File: config.mk
export PLATFORM = asap7
export DESIGN_NAME = pair_event_collector_flat
export DESIGN_NICKNAME = d
export VERILOG_FILES = /design/src/rtl/pair_event_collector_if.sv /design/src/rtl/pair_event_collector.sv /design/src/flat_wrapper.sv
export SDC_FILE = /design/constraint.sdc
export NUM_CORES = 1
export LEC_CHECK = 0
export BUFFER_PORTS_ARGS = -buffer_cell BUFx2_ASAP7_75t_R
export CORE_MARGIN = 1
export CORE_UTILIZATION = 60
export CORNER = TC
export CTS_CLUSTER_DIAMETER = 15
export DETAILED_ROUTE_END_ITERATION = 6
export PLACE_DENSITY_LB_ADDON = 0.2
export SETUP_SLACK_MARGIN = 5.0
export SLEW_MARGIN = 10
export SYNTH_ARGS = -nofsm -noshare
export SYNTH_HDL_FRONTEND = slang
export SYNTH_SLANG_ARGS = --single-unit
File: constraint.sdc
# times in ps, capacitances in fF
create_clock -name clk -period 625 [get_ports clk]
set_input_delay 62.5 -clock clk [delete_from_list [all_inputs] [get_ports clk]]
set_output_delay 62.5 -clock clk [all_outputs]
set_load 5 [all_outputs]
File: src/rtl/pair_event_collector_if.sv
// Report channel of the pair event collector: snapshot counts plus valid/ready handshake.
// The collector drives the master side; the downstream consumer owns out_ready.
interface pair_event_collector_if #(
    parameter int CNT_W = 8
);
    logic             out_valid;
    logic             out_ready;
    logic [CNT_W-1:0] out_cnt1;
    logic [CNT_W-1:0] out_cnt2;
    logic             out_sat;

    modport master (
        output out_valid,
        output out_cnt1,
        output out_cnt2,
        output out_sat,
        input  out_ready
    );

    modport slave (
        input  out_valid,
        input  out_cnt1,
        input  out_cnt2,
        input  out_sat,
        output out_ready
    );
endinterface

File: src/rtl/pair_event_collector.sv
// Counts rising edges on two channels and reports a snapshot at threshold or on flush; 1-cycle latency.
// A pending report is held stable while out_ready is low, and live counting continues meanwhile.
module pair_event_collector #(
    parameter int CNT_W  = 8,
    parameter int THRESH = 16
) (
    input  logic                   clk,
    input  logic                   rst,
    input  logic                   in1,
    input  logic                   in2,
    input  logic                   flush,
    pair_event_collector_if.master rpt
);
    typedef enum logic {
        COUNT  = 1'b0,
        REPORT = 1'b1
    } state_t;

    localparam logic [CNT_W-1:0] CNT_MAX = {CNT_W{1'b1}};
    localparam logic [CNT_W-1:0] THR     = CNT_W'(THRESH);

    state_t           state_q, state_d;
    logic             prev1_q, prev2_q;
    logic [CNT_W-1:0] cnt1_q, cnt2_q, cnt1_d, cnt2_d;
    logic [CNT_W-1:0] ocnt1_q, ocnt2_q, ocnt1_d, ocnt2_d;
    logic             osat_q, osat_d;
    logic             e1, e2, trig;
    logic [CNT_W-1:0] n1, n2;

    assign e1 = in1 & ~prev1_q;
    assign e2 = in2 & ~prev2_q;

    // Saturate instead of wrapping so a flooded channel still reads as "many".
    assign n1 = (e1 && cnt1_q != CNT_MAX) ? cnt1_q + CNT_W'(1) : cnt1_q;
    assign n2 = (e2 && cnt2_q != CNT_MAX) ? cnt2_q + CNT_W'(1) : cnt2_q;

    assign trig = (n1 >= THR) | (n2 >= THR) | flush;

    always_comb begin
        state_d = state_q;
        cnt1_d  = n1;
        cnt2_d  = n2;
        ocnt1_d = ocnt1_q;
        ocnt2_d = ocnt2_q;
        osat_d  = osat_q;
        case (state_q)
            COUNT: begin
                if (trig) begin
                    ocnt1_d = n1;
                    ocnt2_d = n2;
                    osat_d  = (n1 == CNT_MAX) | (n2 == CNT_MAX);
                    cnt1_d  = '0;
                    cnt2_d  = '0;
                    state_d = REPORT;
                end
            end
            REPORT: begin
                // Triggers are dropped here; live counts carry over into the next report.
                if (rpt.out_ready) begin
                    state_d = COUNT;
                end
            end
            default: state_d = COUNT;
        endcase
    end

    always_ff @(posedge clk) begin
        if (rst) begin
            state_q <= COUNT;
            prev1_q <= 1'b0;
            prev2_q <= 1'b0;
            cnt1_q  <= '0;
            cnt2_q  <= '0;
            ocnt1_q <= '0;
            ocnt2_q <= '0;
            osat_q  <= 1'b0;
        end else begin
            state_q <= state_d;
            prev1_q <= in1;
            prev2_q <= in2;
            cnt1_q  <= cnt1_d;
            cnt2_q  <= cnt2_d;
            ocnt1_q <= ocnt1_d;
            ocnt2_q <= ocnt2_d;
            osat_q  <= osat_d;
        end
    end

    assign rpt.out_valid = (state_q == REPORT);
    assign rpt.out_cnt1  = ocnt1_q;
    assign rpt.out_cnt2  = ocnt2_q;
    assign rpt.out_sat   = osat_q;
endmodule

File: src/flat_wrapper.sv
// flat-port wrapper written by rule: the top's interface ports become plain ports
module pair_event_collector_flat 
#(
    parameter int CNT_W  = 8,
    parameter int THRESH = 16
)
  (clk, rst, in1, in2, flush, rpt_out_valid, rpt_out_cnt1, rpt_out_cnt2, rpt_out_sat, rpt_out_ready);
  pair_event_collector_if #(.CNT_W(CNT_W)) rpt_i ();
  input  logic clk;
  input  logic rst;
  input  logic in1;
  input  logic in2;
  input  logic flush;
  output wire logic [$bits(rpt_i.out_valid)-1:0] rpt_out_valid;
  output wire logic [$bits(rpt_i.out_cnt1)-1:0] rpt_out_cnt1;
  output wire logic [$bits(rpt_i.out_cnt2)-1:0] rpt_out_cnt2;
  output wire logic [$bits(rpt_i.out_sat)-1:0] rpt_out_sat;
  input wire logic [$bits(rpt_i.out_ready)-1:0] rpt_out_ready;
  assign rpt_out_valid = rpt_i.out_valid;
  assign rpt_out_cnt1 = rpt_i.out_cnt1;
  assign rpt_out_cnt2 = rpt_i.out_cnt2;
  assign rpt_out_sat = rpt_i.out_sat;
  assign rpt_i.out_ready = rpt_out_ready;
  pair_event_collector #(.CNT_W(CNT_W), .THRESH(THRESH)) u_core (.clk(clk), .rst(rst), .in1(in1), .in2(in2), .flush(flush), .rpt(rpt_i));
endmodule
=== Yosys cells after proc, flatten, opt, wreduce, memory -nomap -nowiden ===
Cells that the tools add are included.

* Logic and storage cells: 36
* Output and inout port bits: 18
* Register bits: 36

* Eq/ne operators: 4
* Order comparisons: 2
* Reduce and logical (&&, ||, !) cells: 3
* Add/subtract/negate cells: 2
* Mux-type cells: 9
* Bitwise operators: 8

{| class="wikitable"
|+ Operators by type and width
! cell !! count
|-
| 8-bit two-way mux || 6
|-
| 8-bit by 1-bit adder with 8-bit output, second input constant || 2
|-
| 8-bit equality test, second input constant || 2
|-
| 8-bit by 5-bit greater-or-equal comparator with 1-bit output, second input constant || 2
|-
| 8-bit inequality test, second input constant || 2
|-
| 1-bit NOT || 3
|-
| 1-bit OR || 3
|-
| 1-bit AND || 2
|-
| 1-bit logical AND || 2
|-
| 1-bit two-way mux || 2
|-
| 1-bit case mux with 2 select lines || 1
|-
| 2-bit AND reduction || 1
|}

=== Longest topological paths before layout ===
Gate-level depths: netlist of the first run.

* Depth in word-level cells: 9
* Mapped depth: 8
* Gate-level depth less buffers: 6

=== Least setup slack after synthesis of the first run ===
No wires, ideal clock.

* Kind: reg-to-reg
* Start point: register u_core.cnt1_q[0]
* End point: register u_core.cnt1_q[0]
* Library setup time: 20.5 ps
* Data arrival time: 281.6 ps
* Clock period less this slack: 302.1 ps
* Data required time: 604.5 ps
* Path buffers: 1
* Stages on the path, launching flop included: 7
* Path slack: 322.9 ps
* Cells stage by stage: DFFHQNx1 > OR5x1 > OR2x2 > OA21x2 > OAI21x1 > BUFx6f > AND4x2

* Longest elaborated chain between the ends: 8
* Elaborated cells on any way between the ends: 9
* Those cells by class: add/sub: 1; order compare: 1; eq/ne: 1; mux: 3; bitwise: 2; reduce/logical: 1

{| class="wikitable"
|+ RTL lines
! element !! RTL line !! text
|-
| from (decl) || pair_event_collector.sv:24 || <nowiki>logic [CNT_W-1:0] cnt1_q, cnt2_q, cnt1_d, cnt2_d;</nowiki>
|-
| from (signal assigned) || pair_event_collector.sv:81 || <nowiki>cnt1_q <= cnt1_d;</nowiki>
|-
| branches (longest 2 deep; another with 8-bit by 1-bit adder with 8-bit output) || n/a ||
|-
| 8-bit two-way mux (*) || pair_event_collector.sv:34 || <nowiki>assign n1 = (e1 && cnt1_q != CNT_MAX) ? cnt1_q + CNT_W'(1) : cnt1_q;</nowiki>
|-
| 8-bit by 5-bit greater-or-equal comparator with 1-bit output || pair_event_collector.sv:37 || <nowiki>assign trig = (n1 >= THR) | (n2 >= THR) | flush;</nowiki>
|-
| 1-bit OR (2 in a row) || pair_event_collector.sv:37 ||
|-
| 8-bit two-way mux || pair_event_collector.sv:48 || <nowiki>if (trig) begin</nowiki>
|-
| 8-bit two-way mux (*) || pair_event_collector.sv:46 || <nowiki>case (state_q)</nowiki>
|}

Every way passes the cells marked *.
A chain may end at the register's enable or synchronous reset.

=== Worst setup path in the final report of the first run ===
* Start point: register u_core.cnt1_q[1]
* End point: register u_core.ocnt2_q[7], in the netlist u_core.rpt.out_cnt2[7]

* Longest elaborated chain between the ends: 7
* Elaborated cells on any way between the ends: 8
* Those cells by class: add/sub: 1; order compare: 1; eq/ne: 1; mux: 1; bitwise: 2; reduce/logical: 2

{| class="wikitable"
|+ RTL lines
! element !! RTL line !! text
|-
| branches (longest 2 deep; another with 8-bit by 1-bit adder with 8-bit output) || n/a ||
|-
| 8-bit two-way mux (*) || pair_event_collector.sv:34 ||
|-
| 8-bit by 5-bit greater-or-equal comparator with 1-bit output (*) || pair_event_collector.sv:37 ||
|-
| 1-bit OR (*) (2 in a row) || pair_event_collector.sv:37 ||
|-
| 2-bit AND reduction (no source line) (*) || n/a ||
|-
| to (signal assigned) || pair_event_collector.sv:84 || <nowiki>ocnt2_q <= ocnt2_d;</nowiki>
|-
| to (decl) || pair_event_collector.sv:25 || <nowiki>logic [CNT_W-1:0] ocnt1_q, ocnt2_q, ocnt1_d, ocnt2_d;</nowiki>
|}

Marks and branches as above.

==> qor.txt, run 1 <==
dominant cell type by area after synthesis -> DFFHQNx1
largest net degree at the start of global routing -> 29
M3 Resource Use GR -> 0.1400
RSZ-0062 raised after global routing -> no
CORE AREA -> 40.24 um2
Mapped Area -> 25.44 um2
synth unique cells -> 29
most common cell after layout, fill and taps aside -> DFFHQNx1
clock network power share -> 0.295
commonest non-fill, non-tap cells in the layout -> DFFHQNx1, INVx1, BUFx2
vias -> 1669
CP Cell Sequence -> OR5x1 -> OR2x2 -> OA21x2 -> OAI21x1 -> OR2x2 -> OA211x2
internal power -> 88.25 uW
Hold Path Class -> in2reg
most used routing layer -> M2
Hold Vio Cnt, Final -> 0
vias in the first global route -> 1552
Nets -> 230
post-route DRC violation count -> 0
Critical Path Most Common Cell -> OR2x2
switch share -> 0.2600
share of cells above drive strength 1 -> 0.2813
M2 Use GR -> 0.1540
sequential share of power -> 0.598
post-detail-place hpwl -> 292.3 um
remaining antenna violation count -> 0
P_sw -> 31.02 uW
first-pass GRT wire length -> 642 um
remaining global-route overflow -> 0
PwrDens -> 4248 mW/mm2
Crit path arrival time -> 413 ps
Reg clk slew, reported paths -> 32 ps
setup_tns -> 0 ps
Peak VDD IR -> 1794 uV
CTS tree -> built
slowest CP cell -> OAI21x1
asr flop ratio synth -> 0
reported leakage power -> 0.02496 uW
setup violators final -> 0
Worst EP required -> 664 ps
DIE AREA -> 72.44 um2
final cycle utilization of the critical path -> 0.5980
Post-Route Utilization -> 0.6978
Max-Cap Viols -> 0
Worst setup SP type -> flip-flop
Synth Area per Inst -> 0.1241 um2
number of buffers added on ports -> 23
Crit Path Max Fanout -> 26
crit path kind -> reg2reg
post-CTS sizing -> 0
Global Route M4 Usage -> 0.02859
post-synth top area share -> 0.4126
clk sink count -> 36
Seq/Total Area, Yosys -> 0.4126
Slew Limit Fails -> 0
Slew HR -> 0.4321
delay-heaviest family, CP -> simple AND/OR/NAND/NOR gates
die height -> 8.511 um
Buf+Inv Stages, Crit Path -> 0
worst skew pair latency -> 51 ps
status -> finished clean
Initial Util -> 0.6322
htree depth -> 2
final worst path period need -> 373.8 ps
logic gate share of total power -> 0.108
DR WL/cell -> 1.478 um
row count -> 23
cts bufs inserted -> 5
Cells after Synth -> 205
RD Place Congestion -> 0.4872
TritonRoute pass-1 iters -> 2
most used flip-flop cell after synthesis -> DFFHQNx1
#FFs+latches synth -> 36
fill count -> 236
Area Overhead vs Synth -> 10.37%
final WL -> 399 um
Horiz. Die Dim -> 8.511 um
actual slew at the worst max-slew pin -> 181.7 ps
syn nets -> 211
GRT Resource Usage Total -> 0.07144
Root Buffer -> BUFx2
cells taking the most area after synthesis -> DFFHQNx1, AND3x1, NOR2x1
hold_buf cts -> 0
critical path capture point type -> flip-flop
clock buffer depth -> 2
# IOs -> 24
Vias/cell -> 6.181
antenna cells -> 0
post-CTS setup repair buffer count -> 0
FMAX -> 2676 MHz
CP max stage delay -> 81 ps
Clock Skews -> 4.601 ps
YS warnings -> 1
1st-iter DRT viols -> 27
[per-layer routing]
metal	vias to the layer above	wire length [um]
M4	10	42
M6	0	0
M5	0	9
M3	91	183
M7	-	0
M1	719	-
M2	849	164
[final cells by class]
| class | instances | area (um2) | area share |
|---|---|---|---|
| multi-input combinational | 129 | 12.70 | 0.4522 |
| sequential | 36 | 10.50 | 0.3738 |
| clock buffer | 7 | 0.5978 | 0.02129 |
| inverter | 29 | 1.268 | 0.04517 |
| timing repair buffer | 23 | 1.677 | 0.05971 |
| tap | 46 | 1.341 | 0.04777 |
[final timing paths]
kind                                        startpoint                endpoint  slack, ps  cells past startpoint
worst max-delay path                  u_core.cnt1_q[1]  u_core.rpt.out_cnt2[7]        251                      6
worst min register to register  u_core.rpt.out_cnt2[6]  u_core.rpt.out_cnt2[6]         62                      2
worst max register to register        u_core.cnt1_q[1]  u_core.rpt.out_cnt2[7]        251                      6
worst min-delay path                               in1          u_core.prev1_q         29                      2
[worst register-to-register path: cells and delay by family, from the launching register on]
kind	cells	stage delay [ps]
flops	1	75
simple gates	3	148
compound gates	3	139
[power by group through the flow]
stage,Clock [uW],Combinational [uW],Sequential (uW)
detailed placement,0,12.9,74.3
global placement,0,12.7,74.3
finish,35.1,12.8,71.3
floorplan,0,12.5,73.5
CTS,35.8,12.9,71.3
global route,37.5,13.5,71.5
[registers in the layout, indices dropped and copies added (netlist names)]
signal	flops
u_core.cnt1_q	8
u_core.cnt2_q	8
u_core.prev1_q	1
u_core.prev2_q	1
u_core.rpt.out_cnt1	8
u_core.rpt.out_cnt2	8
u_core.rpt.out_sat	1
u_core.rpt.out_valid	1
[stage by stage]
| stage | cells | total power (uW) | hold WS, ps | setup WS [ps] | cell area, um2 |
|---|---|---|---|---|---|
| after global routing | 270 | 122.4 | 25.44 | 238.8 | 28.08 |
| final | 270 | 119.3 | 28.61 | 251.2 | 28.08 |
| after floorplan | 205 | 85.96 | 60.14 | 322.9 | 25.44 |
| after global placement | 263 | 87.01 | 62.22 | 257.8 | 27.48 |
| after CTS | 270 | 120.1 | 27.59 | 250.3 | 28.08 |
| after detailed placement | 263 | 87.20 | 62.17 | 252.3 | 27.48 |
[cells by family (layout without fill, tap and decap cells)]
logic type                count (synthesis)  after routing  synth area share
AOI/OAI and AO/OA                        34             34            0.1358
xor gates and xnor gates                  6              6           0.03782
buffers and inverters                    40             59           0.08825
DFF                                      36             36            0.4126
and+or+nand+nor                          89             89            0.3255
[synthesized netlist by cell type, drive strengths merged, types with 5 or more instances]
cell,instances
INV,29
NAND2,9
NOR2,19
XOR2,5
OR4,5
AO21,15
AND3,20
AND2,10
DFFHQN,36
OR3,12
OA21,8
BUF,11
Note: power is estimated with default switching activity, not from simulation.
==> run 2: changes to the inputs <==
--- a/config.mk
+++ b/config.mk
@@ -5,9 +5,10 @@
 export SDC_FILE = /design/constraint.sdc
 export NUM_CORES = 1
 export LEC_CHECK = 0
+export ABC_AREA = 1
 export BUFFER_PORTS_ARGS = -buffer_cell BUFx2_ASAP7_75t_R
 export CORE_MARGIN = 1
-export CORE_UTILIZATION = 60
+export CORE_UTILIZATION = 53
 export CORNER = TC
 export CTS_CLUSTER_DIAMETER = 15
 export DETAILED_ROUTE_END_ITERATION = 6
==> constraint.sdc (replaced) <==
# times in ps, capacitances in fF
create_clock -name clk -period 330 [get_ports clk]
set_input_delay 33 -clock clk [delete_from_list [all_inputs] [get_ports clk]]
set_output_delay 33 -clock clk [all_outputs]
set_load 5 [all_outputs]
==> qor.txt, run 2 <==
dominant cell type by area after synthesis -> DFFHQNx1
synth unique cells -> 23
most used flip-flop cell after synthesis -> DFFHQNx1
clk sink count -> 36
vias -> 1995
Initial Util -> 0.5485
final WL -> 475 um
Synth Area per Inst -> 0.1198 um2
YS warnings -> 1
#FFs+latches synth -> 36
Final Worst Setup Slack -> 10.94 ps
reported leakage power -> 0.03124 uW
Mapped Area -> 29.58 um2
remaining antenna violation count -> 0
Slew HR -> 0.6970
number of buffers added on ports -> 23
slowest CP cell -> DFFHQNx1
Clock Skews -> 4.610 ps
cells taking the most area after synthesis -> DFFHQNx1, NAND2x1, NOR2x1
Reg clk slew, reported paths -> 33 ps
setup violators final -> 0
antenna cells -> 0
Hold Vio Cnt, Final -> 0
Horiz. Die Dim -> 9.471 um
Reg area -> 10.50 um2
Area Overhead vs Synth -> 20.11%
CP Cell Sequence -> NOR2x2 -> NAND2x2 -> OAI21x1 -> OR2x2 -> NAND2x2 -> NAND2x1 -> NOR2x1 -> AOI21x1 -> BUFx6f -> AND2x2 -> NOR2x1
fill count -> 298
CP max stage delay -> 69 ps
wl on M2 -> 200 um
share of cells above drive strength 1 -> 0.2943
setup slack at placement -> 6.115 ps
Vias/cell -> 5.652
worst setup path start -> u_core.cnt1_q[0]
reg2reg start -> u_core.cnt1_q[0]
Seq/Total Area, Yosys -> 0.3549
commonest non-fill, non-tap cells in the layout -> INVx1, NOR2x1, NAND2x1
FMAX -> 3134 MHz
setup_tns -> 0 ps
PwrDens -> 6847 mW/mm2
final cycle utilization of the critical path -> 0.9668
CORE AREA -> 53.93 um2
delay-heaviest family, CP -> simple AND/OR/NAND/NOR gates
Cells after Synth -> 247
1st-iter DRT viols -> 24
die height -> 9.471 um
htree depth -> 2
RSZ-0062 raised after global routing -> yes
vias in the first global route -> 1935
Synth top cells by count -> NAND2x1, INVx1, NOR2x1
DIE AREA -> 89.70 um2
Worst setup SP type -> flip-flop
actual slew at the worst max-slew pin -> 96.95 ps
worst skew pair latency -> 51 ps
largest net degree at the start of global routing -> 18
Final Cell Area -> 35.53 um2
Crit Path Max Fanout -> 8
Crit path arrival time -> 357 ps
Max-Cap Viols -> 0
clock buffer depth -> 2
worst hold margin -> 13.48 ps
asr flop ratio synth -> 0
syn nets -> 253
# IOs -> 24
Hold Path Origin -> rst
Nets -> 304
final worst path period need -> 319.1 ps
post-synth top area share -> 0.3549
Slew Limit Fails -> 0
RD Place Congestion -> 0.5207
Root Buffer -> BUFx2
GRT Resource Usage Total -> 0.07145
first-pass GRT wire length -> 812 um
post-route DRC violation count -> 0
remaining global-route overflow -> 0
status -> finished clean
most frequent cell after synthesis -> NAND2x1
TritonRoute pass-1 iters -> 3
cts bufs inserted -> 5
row count -> 27
Placed Area -> 33.67 um2
post-detail-place hpwl -> 369.8 um
WL M4 -> 46 um
critical path capture point type -> flip-flop
crit path kind -> reg2reg
Buf+Inv Stages, Crit Path -> 1
DR WL/cell -> 1.346 um
Hold Path Class -> in2reg
CTS tree -> built
Peak VDD IR -> 1936 uV
area occupied by multi-input gates -> 16.81 um2
M3 wire len -> 219 um
Worst EP required -> 368 ps
==> run 2: changes by cell type after synthesis, moves of 6 or more <==
cell     before  now
OA21x2        8    2
AO21x1       15    0
AOI21x1       1   17
NOR2x1       19   41
OAI21x1       4   19
INVx1        29   41
AND3x1       20    7
NAND2x1       9   43
OR3x1        12    2
==> run 2: final cells by class <==
| type | instances | share of cell area |
|---|---|---|
| Clock buffer | 8 | 0.01764 |
| Timing Repair Buffer | 50 | 0.1153 |
| Tap cell | 54 | 0.04432 |
| Inverter | 43 | 0.05416 |
| Sequential cell | 36 | 0.2954 |
| Multi-Input combinational cell | 162 | 0.4731 |
==> run 2: timing repair <==
| item | CTS | global route |
|---|---|---|
| setup endpoints to repair | 2 | 21 |
| gates resized for setup | 0 | 6 |
| hold buffers | 4 | 0 |
| cloned | 0 | 1 |
| setup buffers | 1 | 6 |
| pin swaps | 0 | 8 |
| hold endpoints to repair | 3 | 0 |
==> run 2: power breakdown <==
part	switching, uW	internal [uW]	leakage, uW
Clock	41.2	26.8	0.000614
Sequential	1.71	132	0.00796
Combinational	25.9	15.2	0.0227
Total	68.7	175	0.0312
==> run 2: routing by layer <==
layer  track usage  part of all wire  vias to the layer above
M2          0.1553              0.42                     1055
M1               -                 -                      855
M4         0.03284             0.097                        9
M6               0                 0                        0
M5         0.01982             0.017                        0
M3          0.1402              0.46                       76
M7               0                 0                        -
==> run 2: logic make-up after synthesis <==
kind of cell / Yosys count / share of synthesized area
and+or+nand+nor: 118 / 0.3765
AOI/OAI and AO/OA: 41 / 0.1676
xor gates and xnor gates: 3 / 0.01626
buffers and inverters: 49 / 0.08477
DFF: 36 / 0.3549
==> run 2: worst paths after layout <==
check	to	slack (ps)	cells past startpoint
min	u_core.rpt.out_valid	13	2
max reg2reg	u_core.rpt.out_cnt1[1]	11	11
max	u_core.rpt.out_cnt1[1]	11	11
min reg2reg	u_core.rpt.out_cnt1[6]	52	1
==> run 2: metrics by stage <==
stage	utilization	power [uW]	instances
final	0.6588	243.3	353
after global routing	0.6588	249.9	353
after CTS	0.6429	242.8	346
after detailed placement	0.6242	178.5	333
after global placement	0.6242	178.3	333
after floorplan	-	170.2	247
